$ cat src/rtl/cfg_link_defs_pkg.sv
// Link-level constants shared by the telecommand receiver, the frame parser and the
// trigger configuration register bank.
package cfg_link_defs_pkg;

   localparam logic [7:0] CFG_HDR0     = 8'hEB;
   localparam logic [7:0] CFG_HDR1     = 8'h90;
   localparam logic [7:0] CFG_ADDR_MAX = 8'd19;
   localparam int         CFG_TIMEOUT  = 5000;

   localparam logic [1:0] ERR_TIMEOUT = 2'b01;
   localparam logic [1:0] ERR_CSUM    = 2'b10;
   localparam logic [1:0] ERR_ADDR    = 2'b11;

   typedef enum logic [2:0] {
      S_IDLE = 3'd0,
      S_SYNC = 3'd1,
      S_ADDR = 3'd2,
      S_DHI  = 3'd3,
      S_DLO  = 3'd4,
      S_CSUM = 3'd5
   } state_t;

endpackage

$ cat src/rtl/config_frame_parser_sat_cnt16.sv
// 16-bit event counter that sticks at all-ones instead of wrapping.
module sat_cnt16 (
   input  logic        clk,
   input  logic        rst_n,
   input  logic        clr,
   input  logic        inc,
   output logic [15:0] cnt
);

   always_ff @(posedge clk or negedge rst_n) begin
      if (!rst_n) begin
         cnt <= 16'h0000;
      end else if (clr) begin
         cnt <= 16'h0000;
      end else if (inc && (cnt != 16'hFFFF)) begin
         cnt <= cnt + 16'h0001;
      end
   end

endmodule

$ cat src/rtl/config_frame_parser.sv
// Turns the telecommand byte stream into checked register-write frames:
// EB 90 ADDR DHI DLO CSUM, with CSUM = ADDR+DHI+DLO mod 256.
module config_frame_parser #(
   parameter logic [7:0] HDR0        = cfg_link_defs_pkg::CFG_HDR0,
   parameter logic [7:0] HDR1        = cfg_link_defs_pkg::CFG_HDR1,
   parameter logic [7:0] ADDR_MAX    = cfg_link_defs_pkg::CFG_ADDR_MAX,
   parameter int         TIMEOUT_CYC = cfg_link_defs_pkg::CFG_TIMEOUT
) (
   input  logic        clk_in,
   input  logic        rst_n_in,
   input  logic [7:0]  byte_in,
   input  logic        byte_vld_in,
   output logic        wr_out,
   output logic [7:0]  wr_addr_out,
   output logic [15:0] data_out,
   output logic        frame_err_out,
   output logic [1:0]  err_code_out,
   output logic [15:0] frame_cnt_out,
   output logic [15:0] err_cnt_out,
   output logic        busy_out
);

   import cfg_link_defs_pkg::*;

   localparam int                TMO_W    = $clog2(TIMEOUT_CYC);
   localparam logic [TMO_W-1:0]  TMO_LAST = TMO_W'(TIMEOUT_CYC - 1);

   state_t            state_q, state_d;
   logic [7:0]        addr_q, addr_d, hi_q, hi_d, lo_q, lo_d, sum_q, sum_d;
   logic [TMO_W-1:0]  tmo_q, tmo_d;
   logic              wr_evt, err_evt;
   logic [1:0]        err_code_d;

   always_ff @(posedge clk_in or negedge rst_n_in) begin
      if (!rst_n_in) begin
         state_q <= S_IDLE;
         addr_q  <= 8'h00;
         hi_q    <= 8'h00;
         lo_q    <= 8'h00;
         sum_q   <= 8'h00;
         tmo_q   <= '0;
      end else begin
         state_q <= state_d;
         addr_q  <= addr_d;
         hi_q    <= hi_d;
         lo_q    <= lo_d;
         sum_q   <= sum_d;
         tmo_q   <= tmo_d;
      end
   end

   // A byte strobe always beats a timeout landing in the same cycle.
   always_comb begin
      state_d    = state_q;
      addr_d     = addr_q;
      hi_d       = hi_q;
      lo_d       = lo_q;
      sum_d      = sum_q;
      tmo_d      = '0;
      wr_evt     = 1'b0;
      err_evt    = 1'b0;
      err_code_d = 2'b00;
      if (byte_vld_in) begin
         case (state_q)
            S_IDLE: if (byte_in == HDR0) state_d = S_SYNC;
            S_SYNC: begin
               if (byte_in == HDR1)      state_d = S_ADDR;
               else if (byte_in != HDR0) state_d = S_IDLE;
            end
            S_ADDR: begin
               addr_d  = byte_in;
               sum_d   = byte_in;
               state_d = S_DHI;
            end
            S_DHI: begin
               hi_d    = byte_in;
               sum_d   = sum_q + byte_in;
               state_d = S_DLO;
            end
            S_DLO: begin
               lo_d    = byte_in;
               sum_d   = sum_q + byte_in;
               state_d = S_CSUM;
            end
            S_CSUM: begin
               state_d = S_IDLE;
               if (byte_in != sum_q) begin
                  err_evt    = 1'b1;
                  err_code_d = ERR_CSUM;
               end else if (addr_q > ADDR_MAX) begin
                  err_evt    = 1'b1;
                  err_code_d = ERR_ADDR;
               end else begin
                  wr_evt = 1'b1;
               end
            end
            default: state_d = S_IDLE;
         endcase
      end else if (state_q != S_IDLE) begin
         if (tmo_q == TMO_LAST) begin
            state_d    = S_IDLE;
            err_evt    = 1'b1;
            err_code_d = ERR_TIMEOUT;
         end else begin
            tmo_d = tmo_q + TMO_W'(1);
         end
      end
   end

   always_ff @(posedge clk_in or negedge rst_n_in) begin
      if (!rst_n_in) begin
         wr_out        <= 1'b0;
         frame_err_out <= 1'b0;
         wr_addr_out   <= 8'h00;
         data_out      <= 16'h0000;
         err_code_out  <= 2'b00;
      end else begin
         wr_out        <= wr_evt;
         frame_err_out <= err_evt;
         if (wr_evt) begin
            wr_addr_out <= addr_q;
            data_out    <= {hi_q, lo_q};
         end
         if (err_evt) err_code_out <= err_code_d;
      end
   end

   assign busy_out = (state_q != S_IDLE);

   sat_cnt16 u_frame_cnt (
      .clk   (clk_in),
      .rst_n (rst_n_in),
      .clr   (1'b0),
      .inc   (wr_evt),
      .cnt   (frame_cnt_out)
   );

   sat_cnt16 u_err_cnt (
      .clk   (clk_in),
      .rst_n (rst_n_in),
      .clr   (1'b0),
      .inc   (err_evt),
      .cnt   (err_cnt_out)
   );

endmodule

$ cat config.mk
export PLATFORM = ihp-sg13g2
export DESIGN_NAME = config_frame_parser
export DESIGN_NICKNAME = d
export VERILOG_FILES = /design/src/rtl/cfg_link_defs_pkg.sv /design/src/rtl/config_frame_parser_sat_cnt16.sv /design/src/rtl/config_frame_parser.sv
export SDC_FILE = /design/constraint.sdc
export NUM_CORES = 1
export LEC_CHECK = 0
export ABC_AREA = 1
export ABC_CLOCK_PERIOD_IN_PS = 3200
export BUFFER_PORTS_ARGS = -buffer_cell sg13g2_buf_2
export CORE_MARGIN = 20
export CORE_UTILIZATION = 55
export CTS_CLUSTER_SIZE = 5
export DETAILED_ROUTE_END_ITERATION = 7
export GPL_ROUTABILITY_DRIVEN = 0
export PLACE_DENSITY = 0.77
export SLEW_MARGIN = 30
export SYNTH_ARGS = -nofsm -noshare
export SYNTH_HDL_FRONTEND = slang
export SYNTH_SLANG_ARGS = --single-unit
export TNS_END_PERCENT = 50
$ cat constraint.sdc
create_clock -name clk_in -period 3.2 [get_ports clk_in]
set_input_delay 0.64 -clock clk_in [delete_from_list [all_inputs] [get_ports clk_in]]
set_output_delay 0.64 -clock clk_in [all_outputs]
set_load 0.05 [all_outputs]
* Word level (Yosys, flattened, before mapping)
Cells that the tools add are included. Widths: inputs -> output; s select.
Word-level totals: bits in registers 108, latch bits 0, memory bits (writable) 0, ROM bits 0, input port bits 11, output and inout port bits 61, logic and storage cells 72, memories 0
Cells by class: add/subtract/negate cells 4, multipliers 0, div/mod/pow operators 0, $lt $le $gt $ge 1, equal/unequal tests 14, shift operators 0, mux-type cells 27, bitwise gates (word level) 0, reductions and logical operators 13
Operators by type and width (count):
- $mux 13 | 3
- $add 16x1->16 const B | 2
- $ne 16x16->1 const B | 2
- $mux 3 | 6
- $eq 8x8->1 const B | 2
- $pmux 8 s2 | 1
- $pmux 3 s5 | 1
- $add 13x1->13 const B | 1
- $eq 13x13->1 const B | 1
- $mux 1 | 12
- $add 8x8->8 | 1
- $gt 8x5->1 const B | 1
- $mux 2 | 4
- $ne 8x8->1 | 1
- $ne 8x8->1 const B | 1
- $reduce_and 2->1 | 4
- $eq 3x2->1 const B | 2
- $eq 3x3->1 const B | 2
- $reduce_bool 2->1 | 3
- $ne 4x4->1 const B | 1
- $reduce_and 4->1 | 1
- $eq 3x1->1 const B | 1
- $logic_not 3->1 | 1
- $ne 3x3->1 const B | 1
- other kinds (3) | 4

* Logic depth before layout (Yosys ltp)
Gate-level depths: netlist (run 1).
depth after elaboration 6, gate-level depth with buffers 16, mapped depth without buffers 16

* Modules after synthesis
A second synthesis (run 1) with hierarchy kept.
Unflattened totals: cell total of the unflattened synthesis 632, area total of the unflattened synthesis 9725.1 µm²
Modules (own cells, without submodules):
- config_frame_parser | times used 1, cells an instance 374, area each 6339.4 µm²
- sat_cnt16 | times used 2, cells an instance 129, area each 1692.8 µm²

* Worst setup path before layout (run 1)
OpenSTA, ideal clock, no wires.
path kind input-to-reg, start point input port byte_in[0], end point register u_frame_cnt.cnt[13], arrival time 1.818 ns, required time 3.081 ns, slack 1.263 ns, stages 12, path buffers 3, cells stage by stage buf_1 xor2_1 nor4_1 nand2b_1 nor2b_1 nand2_1 buf_4 inv_2 nand2_1 buf_1 nand3_1 nand2_2
Between the ends: cells in the longest elaborated chain, start to end 5
Ends and longest elaborated chain:
- start: declaration | line config_frame_parser.sv:11 | input logic [7:0] byte_in,
- $ne 8x8->1 | line config_frame_parser.sv:87 | if (byte_in != sum_q) begin
- $mux 1 | line config_frame_parser.sv:87
- $mux 1 | line config_frame_parser.sv:64 | case (state_q)
- $mux 1 | line config_frame_parser.sv:63 | if (byte_vld_in) begin
- via u_frame_cnt.inc | line config_frame_parser_sat_cnt16.sv:6 | input logic inc,
- $logic_and 1x1->1 | line config_frame_parser_sat_cnt16.sv:15 | end else if (inc && (cnt != 16'hFFFF)) begin
- end signal: assignment | line config_frame_parser_sat_cnt16.sv:16 | cnt <= cnt + 16'h0001;
- end: declaration | line config_frame_parser_sat_cnt16.sv:7 | output logic [15:0] cnt
The timed path passes the listed nets, and every way through them passes these cells. A chain may end at the register's enable or synchronous reset.

* Worst setup path after layout (run 1)
start point register u_frame_cnt.cnt[0], end point register u_frame_cnt.cnt[7]
Between the ends: cells in the longest elaborated chain, start to end 2, elaborated cells on any way between the ends 3, classes of those cells add/sub (1); eq/ne (1); reduce/logical (1)
Ends and longest elaborated chain:
- parallel branches: the longest is 2 deep, another holds $add 16x1->16
Several ways; the timed one is not identified.

==> results.md, run 1 <==
- Cell Count, Final, Fillers Out: roughly 640
- # Post-CTS Setup Buffers: 0
- Switching fraction of total power: a little over a fifth
- Horizontal die dimension: roughly 170 um
- Reg power frac: between 60 and 70%
- Routed Antenna Nets: 0
- Top achievable clock speed: around 500 MHz
- Reg2reg path depth: 16
- Sequential fraction of the synthesis area: 58.0%
- TritonRoute pass-1 iters: 4
- Port Buf Inserts: 71
- Yosys warnings: 1
- Final standard cell utilization of the core: ~64%
- Number of max-fanout violations in the final report: 1
- Pin count of the biggest net entering global routing: 17
- Hold Path End: tmo_q[0]
- Global Route Metal2 Usage: about a fifth
- Number of cells produced by synthesis: roughly 520
- HPWL after DPL: 11.9 mm
- Dominant cell type by count on the critical path: sg13g2_nand2_2
- CTS clk-pin slew, worst paths: about 40 ps
- Family with the most delay on the worst path: simple AND/OR/NAND/NOR gates
- Crit Reg-Reg Startpoint: u_frame_cnt.cnt[0]
- Grt total ovfl: 0
- Master cell of the clock root buffer: sg13g2_buf_4
- Clock insertion delay at the later pin of the skew report: between 300 and 400 ps
- Crit-path max cell delay: 250 ps
- Total clock buffers created by CTS: 17
- Area of the core: between 0.015 and 0.02 sq mm
- Int Power: roughly 2700 uW
- FF+latch count, synth: ~110
- Setup Skew: ~4.6 ps
- Category of the critical setup timing path: flop to flop
- Final Max Slew Viols: 0
- Layout Area Growth over Synthesis: 12.7%
- DR DRC count: 0
- Number of library cell types mapped by synthesis: 28
- Share of post-route cells with drive strength above 1: between 10% and 20%
- Run status: finished, violations left
- Net count of the finished layout: 644
- Most used routing layer in global routing: Metal2
- TritonCTS clock tree: done
- Data arrival time of the critical path: ~2300 ps
- Net count after synthesis: about 540
- Launch instance of the worst min-delay path: tmo_q[0]
- Time the worst path needs with I/O delays and setup: approximately 2000 ps
- Total wirelength of the detailed-routed design: roughly 15 mm
- Critical path buffers and inverters: 2
- Overall via count from detail_route: 3851
- Violations in the final reports: max-fanout violations
- Areal power density over the cells: between 300 and 400 mW/mm^2
- Clock power frac: about a fifth
- Standby leakage power: 0.419 uW
- Logic gate share of total power: ~16%
- Overall global routing resource usage: between 7 and 8%
- CP max FO: 8
- Total I/O pin count: 72
- Crit path required time: about 3400 ps
- Via count of the first global-routing pass: ~3900
- Critical path's slowest cell: sg13g2_dfrbpq_1
- Startpoint Class: flop
- Max-cap check violation count: 0
- Setup violation total in the final timing report: 0
- Relative max-transition margin: a little under nine tenths
- Inserted tap cell count: 0
- Final Cell Area: 0.0103 sq mm
- Worst flop-to-flop path endpoint: u_frame_cnt.cnt[7]
- DRC violation total after the first TritonRoute iteration: roughly 230
- Area of the mapped netlist: roughly 0.0091 sq mm
- Register-to-register setup slack: around 1200 ps
- FP Rows: 33
- Metal3 usage: a little under an eighth
- Avg Cell Area, Syn: 17.4 sq um
- Period utilisation layout: a little under two thirds
- Number of antenna violations at the first check in global routing: 0
- Launch point of the worst path: u_frame_cnt.cnt[0]
- Leading cell types in the layout, fill and taps excluded: 108 x sg13g2_dfrbpq_1, 81 x sg13g2_nand2_1, 71 x sg13g2_buf_2
- Unrepaired setup endpoints after global routing: false
- Number of sinks on the clock net: approximately 110
- Instance count along the most critical hold path: 1
- Die Area: approximately 0.028 sq mm
- Worst Setup End Kind: flop
- Drt via density: slightly above 6
- Detail-routed net length per standard cell: ~24 um
- Final antenna diode count: 0
- Placed cell count: approximately 600
- Class of the tightest hold or removal check: flop to flop
- Final count of hold timing violations: 0
- Overall power of the completed layout: between 3000 and 4000 uW
- Starting Density: a little under three fifths
- Clock H-tree levels: 4
- Global routing Metal4 resource utilization: 0%
- Cells along the critical path: nand3_1, nor2b_2, nand2_2, nor2b_2, nand2_2, nor3_2, nand2_2, nor2b_2, nand2_2, nor2b_2, nand3_1, nand2_2, buf_1, buf_1, nand3_1, nand2_2
- Total placed instance area: slightly below 0.01 sq mm
- Worst-case clock buffer depth: 2
- First-pass GRT wire length: ~25 mm
- Number of gates resized after CTS: 0
- IR drop worst, VDD: between 3 and 4 mV
- Die outline height: between 150 and 200 um
- Most frequent standard cell in the layout excluding fill and tap cells: sg13g2_dfrbpq_1
- Cts-stage hold buffer count: 0
- Slew at the pin closest to its max-slew limit: 354 ps
- Switching power: between 700 and 800 uW
- TNS Setup: 0 ps
area by class of cell:
type / instances / area, sq um
Clock inverter: 4 / 21.8
Inverter: 48 / 263
Fill cell: 775 / 5710
Timing Repair Buffer: 108 / 913
Clock buffer: 17 / 392
Multi-Input combinational cell: 350 / 3400
Sequential cell: 108 / 5290
metrics by stage:
stage	hold slack, ps	setup slack, ps
final	271	1160
after global routing	281	914
after CTS	272	1140
after detailed placement	262	944
after global placement	256	1040
after floorplan	246	1260
synthesized netlist by cell type:
master           number  share of area [%]
sg13g2_nor2_1        38                3.0
sg13g2_xor2_1        16                2.5
sg13g2_o21ai_1       37                3.7
sg13g2_buf_1         13                1.0
sg13g2_a21oi_1       19                1.9
sg13g2_nand2b_1       6               0.60
sg13g2_nand4_1        6               0.72
sg13g2_or2_1          1              0.099
sg13g2_mux2_1        16                3.2
sg13g2_nor4_1         7               0.84
sg13g2_nor2b_1       14                1.4
sg13g2_a21o_1         3               0.42
sg13g2_nand3b_1       1               0.14
sg13g2_inv_2          1              0.080
sg13g2_nor3_1        14                1.4
sg13g2_nand2_1       81                6.4
sg13g2_xnor2_1       17                2.7
sg13g2_buf_4          3               0.48
sg13g2_dfrbpq_1     108                 58
sg13g2_buf_2          1              0.099
sg13g2_and2_1         3               0.30
sg13g2_buf_8          1               0.26
sg13g2_nor2b_2        4               0.56
sg13g2_nor3_2         1               0.18
sg13g2_a22oi_1        3               0.36
sg13g2_nand3_1       36                3.6
sg13g2_inv_1         47                2.8
sg13g2_nand2_2       27                3.2
power by group through the flow:
stage,sequential [uW],clock [uW],combinational (uW)
final,2250,693,556
after global routing,2260,751,627
after CTS,2240,710,556
after detailed placement,2270,0,552
after global placement,2260,0,536
after floorplan,2280,0,363
registers in the layout, indices dropped and copies added, names as in the netlist:
register	count
data_out	16
u_err_cnt.cnt	16
u_frame_cnt.cnt	16
tmo_q	13
addr_q	8
hi_q	8
lo_q	8
sum_q	8
wr_addr_out	8
state_q	3
err_code_out	2
frame_err_out	1
wr_out	1
logic make-up (layout without fill, tap and decap cells):
logic type	after synthesis	after routing	synth area share, %
and+or+nand+nor	239	239	22.5
AOI/OAI and AO/OA	62	62	6.34
DFF	108	108	58.0
muxes	16	16	3.18
buffers and inverters	66	177	4.75
xor gates and xnor gates	33	33	5.25
routing by layer:
metal | share of wire, % | wire, um
Metal4 | 1.8 | 282
Metal2 | 54 | 8260
Metal5 | 0 | 0
Metal3 | 45 | 6890
how the worst max path moves through the flow:
stage | end | slack [ps] | cells past startpoint
after floorplan | u_frame_cnt.cnt[13] | 1260 | 12
after global placement | u_err_cnt.cnt[3] | 1040 | 10
after detailed placement | u_frame_cnt.cnt[7] | 940 | 12
after CTS | u_frame_cnt.cnt[7] | 1140 | 16
after global routing | u_frame_cnt.cnt[7] | 910 | 16
final | u_frame_cnt.cnt[7] | 1160 | 16
Power figures use the tool's default switching activity.
==> run 2: changes to the inputs <==
ABC_CLOCK_PERIOD_IN_PS = 1910   (was 3200)
clock period = 1.91 ns   (was 3.2 ns; I/O delays follow)
==> results.md, run 2 (synthesis results as in run 1) <==
- DR DRC count: 0
- Total clock buffers created by CTS: 17
- First-pass GRT wire length: between 20 and 25 mm
- Final antenna diode count: 0
- Total I/O pin count: just over 70
- Detail-routed net length per standard cell: around 24 um
- Final Max Slew Viols: 0
- Horizontal die dimension: between 150 and 200 um
- Starting Density: 57.1%
- Worst Setup End Kind: flop
- Int Power: 4590 uW
- Detail Route Metal3 WL: approximately 7.0 mm
- IR drop worst, VDD: between 9 and 10 mV
- Number of sinks on the clock net: about 110
- Areal power density over the cells: about 560 mW/mm^2
- Startpoint Class: flop
- Drt via density: approximately 5.9
- CTS clk-pin slew, worst paths: ~40 ps
- TNS Setup: 0 ps
- Total routed wire length on the Metal2 layer: around 8.5 mm
- Die Area: about 0.028 sq mm
- Share of post-route cells with drive strength above 1: between 10% and 20%
- Standby leakage power: 0.405 uW
- Logic gate share of total power: between 10% and 20%
- Category of the critical setup timing path: flop to flop
- Period utilisation layout: between 90% and 100%
- Most frequent standard cell in the layout excluding fill and tap cells: sg13g2_dfrbpq_1
- Clock power frac: approximately a fifth
- Relative max-transition margin: approximately nine tenths
- DRC violation total after the first TritonRoute iteration: around 170
- Detail Route Metal4 WL: 265 um
- Slew at the pin closest to its max-slew limit: 249 ps
- Final standard cell utilization of the core: 65.9%
- Die outline height: around 170 um
- Final critical-path setup slack: 162 ps
- Overall global routing resource usage: between 7 and 8%
- Worst-case clock buffer depth: 2
- Final count of hold timing violations: 0
- Inserted tap cell count: 0
- CP max FO: 4
- HPWL after DPL: roughly 12 mm
- Class of the tightest hold or removal check: input port to flop
- Setup violation total in the final timing report: 0
- Largest registers in the final layout: data_out: 16 flops, u_err_cnt.cnt: 16 flops, u_frame_cnt.cnt: 16 flops
- Clock insertion delay at the later pin of the skew report: around 340 ps
- Grt total ovfl: 0
- Run status: finished, violations left
- Via count of the first global-routing pass: roughly 3900
- Leading cell types in the layout, fill and taps excluded: 108 x sg13g2_dfrbpq_1, 81 x sg13g2_nand2_1, 74 x sg13g2_buf_2
- Area of the core: ~0.016 sq mm
- Number of antenna violations at the first check in global routing: 0
- Clock H-tree levels: 4
- Master cell of the clock root buffer: sg13g2_buf_4
- Overall power of the completed layout: ~6000 uW
- Layout Area Growth over Synthesis: 15.5%
- Violations in the final reports: max-fanout violations
- Crit path required time: 2130 ps
- Data arrival time of the critical path: 1970 ps
- Top achievable clock speed: ~570 MHz
- Switching power: 1310 uW
- FP Rows: 33
- Switching fraction of total power: between 20 and 25%
- TritonCTS clock tree: done
- TritonRoute pass-1 iters: 4
- Time the worst path needs with I/O delays and setup: 1750 ps
- Setup Skew: roughly 6.3 ps
- Pin count of the biggest net entering global routing: 17
- Post-place setup slack: 91.7 ps
- Post-Route Hold Slack: ~260 ps
- Total wirelength of the detailed-routed design: between 15 and 20 mm
- Overall via count from detail_route: ~3900
- Routed Antenna Nets: 0
- Port Buf Inserts: 71
- Net count of the finished layout: 673
- Number of max-fanout violations in the final report: 1
- Max-cap check violation count: 0
- Reg power frac: between 60 and 70%
-- run 2: cell count changes in the layout (fill, tap and decap cells not counted), sizes merged --
cell  before  now
buf      125  154
-- run 2: power by group through the flow --
stage / logic [uW] / registers (uW) / clock network (uW)
5_1_grt: 1070 / 3780 / 1270
6_report: 966 / 3760 / 1170
3_3_place_gp: 916 / 3780 / 0
2_1_floorplan: 608 / 3820 / 0
3_5_place_dp: 953 / 3790 / 0
4_1_cts: 962 / 3760 / 1200
-- run 2: path summary, 6_finish.rpt --
check	start	to	slack [ps]	cells after the start
min	byte_in[3]	addr_q[3]	260	3
min in group asynchronous	rst_n_in	u_err_cnt.cnt[4]	280	1
max reg2reg	u_err_cnt.cnt[1]	u_err_cnt.cnt[10]	160	18
min reg2reg	wr_addr_out[7]	wr_addr_out[7]	280	1
max in group asynchronous	rst_n_in	err_code_out[0]	1090	3
max	u_err_cnt.cnt[1]	u_err_cnt.cnt[10]	160	18
-- run 2: final cells by class --
class | instances | area, sq um
clock buffers | 17 | 392
clock inverters | 4 | 21.8
fillers | 781 | 5450
inverters | 48 | 263
multi-input cells | 350 | 3410
flip-flops and latches | 108 | 5290
repair buffers | 137 | 1160
-- run 2: what timing repair did --
item / 4_1_cts / 5_1_grt
setup endpoints to repair: 0 / 22
hold buffers: 0 / 0
setup buffers: 0 / 12
endpoints found under the hold margin: 0 / 0
resized for setup: 0 / 7
-- run 2: metal layers --
| metal | GRT usage (%) | up-vias | share of wire, % |
|---|---|---|---|
| Metal1 | - | 2073 | - |
| Metal5 | 0 | - | 0.14 |
| Metal3 | 12.1 | 81 | 44 |
| Metal4 | 0 | 3 | 1.7 |
| Metal2 | 19.0 | 1770 | 54 |
-- run 2: critical path: stages, from the launching register on --
cell             delay, ps
sg13g2_dfrbpq_1        210
sg13g2_nand3_1         130
sg13g2_nor2b_2          90
sg13g2_nand4_1         180
sg13g2_nor2b_2         100
sg13g2_buf_1            90
sg13g2_buf_1            60
sg13g2_buf_1            60
sg13g2_buf_1            60
sg13g2_buf_1            70
sg13g2_buf_1            60
sg13g2_buf_1            70
sg13g2_buf_1            70
sg13g2_buf_1            60
sg13g2_and2_1           90
sg13g2_nand2_1          50
sg13g2_nor2_1           80
sg13g2_nor2_1           60
sg13g2_nor2_1           50
-- run 2: per-stage QoR --
step | area [sq um] | cells
finish | 10500 | 664
detailed placement | 10000 | 631
global route | 10500 | 664
CTS | 10400 | 652
floorplan | 9120 | 524
global placement | 10000 | 631
